--- src/rtl/score_counter.sv ---
// score_counter: BCD score accumulator with run/over FSM, level, milestone and high score.
//
// Counts rising edges of the divider's score tick while a run is active,
// freezes the score at game over and derives a difficulty level.
//
// Ports:
//   clk          system clock
//   rst_n        asynchronous active-low reset
//   gameon       play state active (synchronous to clk)
//   score_tick   square-wave score tick (synchronous to clk)
//   score_bcd    current score, 4 BCD digits, [15:12] = thousands
//   hiscore_bcd  session high score, BCD (0 when high score is not built)
//   level        difficulty level 0..7
//   running      high while in RUN
//   milestone    one-cycle pulse when the score reaches a milestone boundary
//   new_record   one-cycle pulse when the high score is replaced
//
// Build option: define SCORE_HISCORE_EN to build the high-score register,
// compare and new_record pulse; otherwise those outputs are tied to zero.
module score_counter #(
    parameter logic [15:0] SCORE_MAX           = 16'h9999,
    parameter int          LEVEL_STEP_HUNDREDS = 1,
    parameter int          MILESTONE_HUNDREDS  = 1
) (
    input  logic        clk,
    input  logic        rst_n,
    input  logic        gameon,
    input  logic        score_tick,
    output logic [15:0] score_bcd,
    output logic [15:0] hiscore_bcd,
    output logic [2:0]  level,
    output logic        running,
    output logic        milestone,
    output logic        new_record
);

    typedef enum logic [1:0] {IDLE, RUN, OVER} state_t;

    state_t      state, state_next;
    logic        tick_q, gameon_q;
    logic [15:0] score_next;
    logic [2:0]  level_next;
    logic        milestone_next;
    logic        rise, inc, bump;

    // Ripple a +1 through the four BCD digits; a 9 rolls to 0 and carries on.
    function automatic logic [15:0] bcd_inc(input logic [15:0] v);
        logic [15:0] r;
        logic        c;
        r = v;
        c = 1'b1;
        for (int i = 0; i < 4; i++) begin
            if (c) begin
                if (v[4*i +: 4] == 4'd9) begin
                    r[4*i +: 4] = 4'd0;
                end else begin
                    r[4*i +: 4] = v[4*i +: 4] + 4'd1;
                    c = 1'b0;
                end
            end
        end
        return r;
    endfunction

    // Whole hundreds of points: 10 * thousands digit + hundreds digit.
    function automatic logic [6:0] hundreds(input logic [15:0] v);
        return 7'(v[15:12]) * 7'd10 + 7'(v[11:8]);
    endfunction

    function automatic logic [2:0] level_of(input logic [15:0] v);
        logic [6:0] q;
        q = hundreds(v) / 7'(LEVEL_STEP_HUNDREDS);
        return (q > 7'd7) ? 3'd7 : q[2:0];
    endfunction

    assign rise    = gameon & ~gameon_q;
    assign inc     = score_tick & ~tick_q & (state == RUN) & gameon;
    // Saturated scores take no increment, which also suppresses the milestone.
    assign bump    = inc && (score_bcd != SCORE_MAX);
    assign running = (state == RUN);

    always_comb begin
        state_next = state;
        score_next = score_bcd;
        case (state)
            IDLE, OVER: begin
                if (rise) begin
                    state_next = RUN;
                    score_next = '0;
                end
            end
            RUN: begin
                if (!gameon) state_next = OVER;
                else if (bump) score_next = bcd_inc(score_bcd);
            end
            default: state_next = IDLE;
        endcase
    end

    assign level_next     = level_of(score_next);
    assign milestone_next = bump && (score_next[7:0] == 8'h00) && (hundreds(score_next) != 7'd0)
                            && (hundreds(score_next) % 7'(MILESTONE_HUNDREDS) == 7'd0);

    always_ff @(posedge clk or negedge rst_n) begin
        if (!rst_n) begin
            state     <= IDLE;
            tick_q    <= 1'b0;
            gameon_q  <= 1'b0;
            score_bcd <= '0;
            level     <= '0;
            milestone <= 1'b0;
        end else begin
            state     <= state_next;
            tick_q    <= score_tick;
            gameon_q  <= gameon;
            score_bcd <= score_next;
            level     <= level_next;
            milestone <= milestone_next;
        end
    end

`ifdef SCORE_HISCORE_EN
    logic [15:0] hiscore_q;
    logic        new_record_q;
    logic        finish;

    assign finish = (state == RUN) && !gameon;

    // Valid BCD orders the same as plain binary, so a direct compare is digit-wise.
    always_ff @(posedge clk or negedge rst_n) begin
        if (!rst_n) begin
            hiscore_q    <= '0;
            new_record_q <= 1'b0;
        end else begin
            new_record_q <= finish && (score_bcd > hiscore_q);
            if (finish && (score_bcd > hiscore_q)) hiscore_q <= score_bcd;
        end
    end

    assign hiscore_bcd = hiscore_q;
    assign new_record  = new_record_q;
`else
    assign hiscore_bcd = 16'h0000;
    assign new_record  = 1'b0;
`endif

endmodule

--- config.mk ---
export PLATFORM = asap7
export DESIGN_NAME = score_counter
export DESIGN_NICKNAME = d
export VERILOG_FILES = /design/src/rtl/score_counter.sv
export SDC_FILE = /design/constraint.sdc
export NUM_CORES = 1
export LEC_CHECK = 0
export CORE_ASPECT_RATIO = 0.75
export CORE_MARGIN = 1
export CORE_UTILIZATION = 60
export CORNER = BC
export DETAILED_ROUTE_END_ITERATION = 8
export DONT_BUFFER_PORTS = 1
export GPL_TIMING_DRIVEN = 0
export MAX_ROUTING_LAYER = M5
export PLACE_DENSITY = 0.78
export SKIP_CTS_REPAIR_TIMING = 1
export SYNTH_ARGS = -nofsm -noshare
export SYNTH_HDL_FRONTEND = slang
export SYNTH_SLANG_ARGS = --single-unit
--- constraint.sdc ---
# times in ps, capacitances in fF
create_clock -name clk -period 500 [get_ports clk]
set_input_delay 50 -clock clk [delete_from_list [all_inputs] [get_ports clk]]
set_output_delay 50 -clock clk [all_outputs]
set_load 0.5 [all_outputs]
==> results of run 1 <==
-- metrics by stage --
step           total power, mW  setup slack (ps)
3_5_place_dp            0.0757               172
2_1_floorplan           0.0731               185
3_3_place_gp            0.0754               173
4_1_cts                  0.106               171
5_1_grt                  0.112               161
6_report                 0.109               169
-- layout make-up --
cell class | count | area [um^2]
tie | 41 | 1.79
fill | 206 | 9.90
multi-input combinational | 111 | 11.6
clock buffer | 3 | 0.219
timing repair buffer | 3 | 0.219
tap | 38 | 1.11
buffer | 23 | 1.78
clock inverter | 1 | 0.0729
sequential | 24 | 9.10
inverter | 28 | 1.37
-- state kept, by name (all words and copies together) (netlist names) --
| register | cells |
|---|---|
| milestone | 1 |
| tick_q | 1 |
| gameon_q | 1 |
| state | 2 |
| score_bcd | 16 |
| level | 3 |
-- placed cells by master (no fill, tap or decap), types with 4 or more instances in the layout --
| cell | count |
|---|---|
| AND2x2 | 4 |
| AND3x1 | 6 |
| AND4x1 | 6 |
| AO21x1 | 13 |
| BUFx2 | 26 |
| DFFASRHQNx1 | 24 |
| INVx1 | 20 |
| INVx2 | 7 |
| NAND2x1 | 13 |
| NOR2x1 | 5 |
| OA211x2 | 4 |
| OA21x2 | 11 |
| OR2x2 | 4 |
| OR3x1 | 11 |
| OR4x1 | 6 |
| TIEHIx1 | 24 |
| TIELOx1 | 17 |
-- power breakdown --
| part | total, mW | switching [mW] | leakage [nW] | internal (mW) |
|---|---|---|---|---|
| clock | 0.0319 | 0.0225 | 0.179 | 0.00939 |
| sequential | 0.0472 | 0.00250 | 2.45 | 0.0447 |
| combinational | 0.0296 | 0.0173 | 11.2 | 0.0123 |
| total | 0.109 | 0.0423 | 13.9 | 0.0663 |
-- cells by family (layout without fill, tap and decap cells) --
kind of cell | Yosys count | in the layout | share of synthesized area
AO/OA/AOI/OAI | 41 | 41 | 0.185
buffers and inverters | 51 | 58 | 0.132
flip-flops | 24 | 24 | 0.381
adder cells (fa/ha/maj) | 1 | 1 | 0.00854
XOR/XNOR | 3 | 3 | 0.0201
AND/OR/NAND/NOR | 66 | 66 | 0.270
other | 2 | 41 | 0.00366
-- routing by layer --
| layer | up-vias | part of all wire | GRT usage |
|---|---|---|---|
| M7 | - | 0 | - |
| M6 | 0 | 0 | - |
| M5 | 0 | 0.033 | 0.0153 |
| M4 | 24 | 0.15 | 0.0386 |
| M3 | 148 | 0.46 | 0.164 |
| M2 | 964 | 0.35 | 0.188 |
| M1 | 678 | - | - |
-- how the worst min path moves through the flow --
stage | end | slack, ps | depth (start not counted)
4_1_cts | level[0] | -9 | 0
3_5_place_dp | score_bcd[7] | 34 | 0
3_3_place_gp | score_bcd[7] | 34 | 0
5_1_grt | tick_q | 6 | 1
2_1_floorplan | gameon_q | 33 | 0
6_report | tick_q | 8 | 1
==> summary.md, run 1 <==
| Metric | Value |
|---|---|
| Status | completed |
| Leak | 13.9 nW |
| Most numerous cell in the Yosys netlist | DFFASRHQNx1 |
| Gpl congestion | 0.608 |
| Max-Cap Viols | 0 |
| Worst Skew | 4.81 ps |
| Final Setup Violations | 0 |
| CP Launch Type | flip-flop |
| Reg2reg end | milestone |
| Worst path required time | 539 ps |
| I/O pins | 42 |
| VDD IR max | 1500 uV |
| FMAX | 3.02 GHz |
| Crit-path leading delay family | compound AO/OA/AOI/OAI gates |
| Total placed cells including tap cells | about 270 |
| Total GRT Usage | 0.109 |
| H-tree Lvls | 1 |
| Synthesis warning total | 1 |
| Syn Inst Count | approximately 190 |
| Netlist area before placement | about 24 um^2 |
| R2r setup slk | 169 ps |
| Clk Latency, worst-skew pair | about 38 ps |
| Predominant post-synthesis flop cell | DFFASRHQNx1 |
| CTS buffer count | 3 |
| Wire length on M4 | 71 um |
| CP cell instances | BUFx3, INVx2, AND4x1, AND3x1, OA211x2, OAI21x1, AO22x1, BUFx3, AND2x2, FAx1, INVx1, OR3x1, AO211x2, AO21x2, OA21x2 |
| Gr ovfl total | 0 |
| Worst hold start | score_tick |
| WHS | 7.93 ps |
| Slowest cell delay on critical path | between 40 and 50 ps |
| Drt wl/cell | about 1.8 um |
| Worst path arrival time | between 300 and 400 ps |
| Antenna viol nets, final | 0 |
| Worst-path clk slew | 32 ps |
| Seq/Total Area, Yosys | 0.381 |
| Synth top cells by count | DFFASRHQNx1, BUFx2, INVx1 |
| CTS tree | done |
| Buffers on Ports | 0 |
| Synth Register Bits | 24 |
| Bufs and invs on worst path | 4 |
| Crit Path Category | reg -> reg |
| Placeable Area | 37.1 um^2 |
| Row count | 19 |
| Vias in the first global route | 1589 |
| Clk buf depth | 2 |
| Final Max Slew Viols | 0 |
| Clock sinks | 24 |
| Worst-path maximum fanout | 8 |
| Final setup TNS | 0 ps |
| Post-DP HPWL | between 300 and 400 um |
| Clk root buf | BUFx2 |
| Placement Cell Area | 26.7 um^2 |
| Syn Area/Cell | ~0.13 um^2 |
| Crit path from | score_bcd[4] |
| Initial Util | 0.644 |
| Min Clock Period, post-route | 331 ps |
| WL final | 488 um |
| Largest net degree at the start of global routing | 25 |
| Layout cell share with drive strength beyond 1 | 0.299 |
| Final period util | 0.661 |
| Worst path depth | 15 |
| Initial DRC count | 53 |
| Pre-antenna DRT Iters | 4 |
| Cell variety after synth | 37 |
| Async set or reset register ratio after synthesis | 1.00 |
| Die height | 7.47 um |
| Synth top area share | 0.381 |
| Synth area leader | DFFASRHQNx1 |
| Layout area overhead | 13.9% |
| Final cell count without fillers | 272 |
| DR WL M3 | 225 um |
| Design area | about 27 um^2 |
| DRT M2 WL | 173 um |
| Critical-path top delay cell | DFFASRHQNx1 |
| CP most frequent cell | BUFx3 |
| Avg Vias per Cell | 6.67 |
| Crit path to | milestone |
| Drt drc | 0 |
| Worst hold path type | in -> reg |
| Final hold viol count | 0 |
| FF-to-FF Start | score_bcd[4] |
| Die width | 9.29 um |
| Pwr per Cell Area | between 3000 and 4000 mW/mm^2 |
| Die ar. | 69.3 um^2 |
| Top cells by area, synth | DFFASRHQNx1, BUFx2, AO21x1 |
| Slew @ Worst Pin | 77.8 ps |
| First-pass GRT wire length | 754 um |
| Antenna diodes | 0 |
| R2R depth | 15 |
| Slew HR | 0.757 |
| Vias | 1814 |
| RSZ-0062 raised after global routing | false |
| # nets final | 240 |
| Crit. End Element | flip-flop |
| Final design utilization | 0.733 |
(Power assumes the default switching activity.)
==> run 2, diff against run 1 <==
--- a/config.mk
+++ b/config.mk
@@ -5,9 +5,10 @@
 export SDC_FILE = /design/constraint.sdc
 export NUM_CORES = 1
 export LEC_CHECK = 0
+export ABC_AREA = 1
 export CORE_ASPECT_RATIO = 0.75
 export CORE_MARGIN = 1
-export CORE_UTILIZATION = 60
+export CORE_UTILIZATION = 57
 export CORNER = BC
 export DETAILED_ROUTE_END_ITERATION = 8
 export DONT_BUFFER_PORTS = 1
==> constraint.sdc (replaced) <==
# times in ps, capacitances in fF
create_clock -name clk -period 300 [get_ports clk]
set_input_delay 30 -clock clk [delete_from_list [all_inputs] [get_ports clk]]
set_output_delay 30 -clock clk [all_outputs]
set_load 0.5 [all_outputs]
==> summary.md, run 2 <==
| Metric | Value |
|---|---|
| Vias in the first global route | 1691 |
| Die height | 8.12 um |
| Largest net degree at the start of global routing | 25 |
| Clock sinks | 24 |
| Flip-flop count of the largest register after layout | 16 |
| Logic gate share of total power | 0.354 |
| Failing checks | setup timing |
| Worst-path clk slew | 27 ps |
| Final design utilization | 0.728 |
| Status | finished, violations left |
| VDD IR max | 2760 uV |
| RSZ-0062 raised after global routing | true |
| Pre-antenna DRT Iters | 2 |
| Worst Skew | 4.68 ps |
| Min Clock Period, post-route | 317 ps |
| Initial DRC count | 42 |
| Total placed cells including tap cells | 312 |
| Worst path required time | roughly 320 ps |
| Worst-path maximum fanout | 7 |
| P_sw | 0.0840 mW |
| Netlist area before placement | between 20 and 30 um^2 |
| Final cell count without fillers | 344 |
| Setup ws final | -17.0 ps |
| Die ar. | 82.5 um^2 |
| Most frequent cells in the layout | BUFx2, NOR2x1, INVx1, DFFASRHQNx1, TIEHIx1 |
| Vias | 2065 |
| Synth area leader | DFFASRHQNx1 |
| Power consumption | a little under 0.2 mW |
| Clk Latency, worst-skew pair | 37 ps |
| Drt wl/cell | 1.57 um |
| Async set or reset register ratio after synthesis | 1.00 |
| Slew @ Worst Pin | 77.0 ps |
| Layout area overhead | 23.0% |
| Final Setup Violations | 4 |
| FMAX | 3.15 GHz |
| Gr ovfl total | 0 |
| Synthesis warning total | 1 |
| Final Max Slew Viols | 0 |
| CP Launch Type | flip-flop |
| Final hold viol count | 0 |
| Most numerous cell in the Yosys netlist | NOR2x1 |
| Post-DP HPWL | 406 um |
| # nets final | 307 |
| Largest register by flop count | score_bcd |
| Crit Path Category | reg -> reg |
| CTS buffer count | 3 |
| Predominant post-synthesis flop cell | DFFASRHQNx1 |
| Clk root buf | BUFx2 |
| Syn Area/Cell | 0.124 um^2 |
| Syn Inst Count | 229 |
| R2R depth | 18 |
| Gpl congestion | 0.569 |
| Die width | 10.2 um |
| Seq/Total Area, Yosys | 0.320 |
| First-pass GRT wire length | 779 um |
| Layout cell share with drive strength beyond 1 | 0.373 |
| Cell variety after synth | 34 |
| Pwr per Cell Area | about 5600 mW/mm^2 |
| Design area | approximately 35 um^2 |
| Clk buf depth | 2 |
| Initial Util | 0.592 |
| Worst hold path type | in -> reg |
| Drt drc | 0 |
| Hold Crit Depth | 2 |
| Worst slack at placement | -37.4 ps |
| Row count | 22 |
| Crit. End Element | flip-flop |
| Final period util | 1.06 |
| Clock share of power | 0.250 |
| Max-Cap Viols | 0 |
| Synth top cells by count | NOR2x1, INVx1, DFFASRHQNx1 |
| Avg Vias per Cell | 6.00 |
| Regs by FF count | score_bcd: 16 flops, level: 3 flops, state: 2 flops |
| Placement Cell Area | roughly 31 um^2 |
| Leak | 20.6 nW |
| Final setup TNS | -47.0 ps |
| Worst path arrival time | 342 ps |
| Buffers on Ports | 0 |
| Synth top area share | 0.320 |
| Placeable Area | approximately 48 um^2 |
| Int Pwr | about 0.11 mW |
| Flop pwr share | 0.396 |
| Slew HR | 0.759 |
| Synth Register Bits | 24 |
| Antenna viol nets, final | 0 |
| Antenna diodes | 0 |
| CTS tree | done |
| WHS | 5.17 ps |
| Total GRT Usage | 0.0973 |
| I/O pins | 42 |
| Commonest non-fill, non-tap cell in the layout | BUFx2 |
| H-tree Lvls | 1 |
| WL final | 540 um |
| Switching part of the total | 0.430 |
| Top cells by area, synth | DFFASRHQNx1, NOR2x1, NAND2x1 |
run 2: kinds of logic after synthesis:
kind of cell	count (synthesis)	share of synthesized area
and+or+nand+nor	93	0.350
buffers and inverters	62	0.132
AOI/OAI and AO/OA	45	0.177
DFF	24	0.320
xor gates and xnor gates	2	0.0113
other	2	0.00307
adders and majority gates	1	0.00717
run 2: cell type report:
cell class / count / area [um^2]
tie cells: 41 / 1.79
multi-input cells: 141 / 16.4
fillers: 251 / 13.1
plain buffers: 19 / 1.43
clock buffers: 3 / 0.219
flip-flops and latches: 24 / 9.10
well taps: 44 / 1.28
repair buffers: 29 / 2.49
inverters: 43 / 2.36
run 2: power by group through the flow:
stage	logic [mW]	clock network, mW	registers [mW]
final	0.0692	0.0489	0.0775
after global routing	0.0728	0.0532	0.0776
after CTS	0.0602	0.0491	0.0786
after detailed placement	0.0602	0	0.0810
after global placement	0.0597	0	0.0809
after floorplan	0.0551	0	0.0806
run 2: final timing paths:
kind / endpoint / slack (ps) / startpoint
setup / recovery: milestone / -17 / score_bcd[12]
hold / removal: gameon_q / 5 / gameon
setup reg to reg: milestone / -17 / score_bcd[12]
hold reg to reg: state[1] / 48 / gameon_q
max in group asynchronous: score_bcd[4] / 270 / rst_n
min in group asynchronous: score_bcd[9] / 12 / rst_n
run 2: critical path: stages, from the launching register on:
cell         delay (ps)
DFFASRHQNx1          53
INVx3                18
NAND2x1              15
NOR2x1               16
NAND2x2              14
NAND3x2              11
INVx3                10
AO21x1               15
NAND2x1               9
NAND2x1              12
AO21x2               20
INVx2                 7
FAx1                 23
OAI21x1              14
OAI21x1              11
NAND2x1              12
NAND3x2              17
NOR2x2               13
AOI21x1              10
run 2: per-layer routing:
metal  global-route usage  up-vias  routed length [um]
M1                      -      795                   -
M2                  0.182     1098                 186
M3                  0.137      146                 258
M4                 0.0333       26                  80
M5                 0.0149        0                  14
M6                      -        0                   0
M7                      -        -                   0
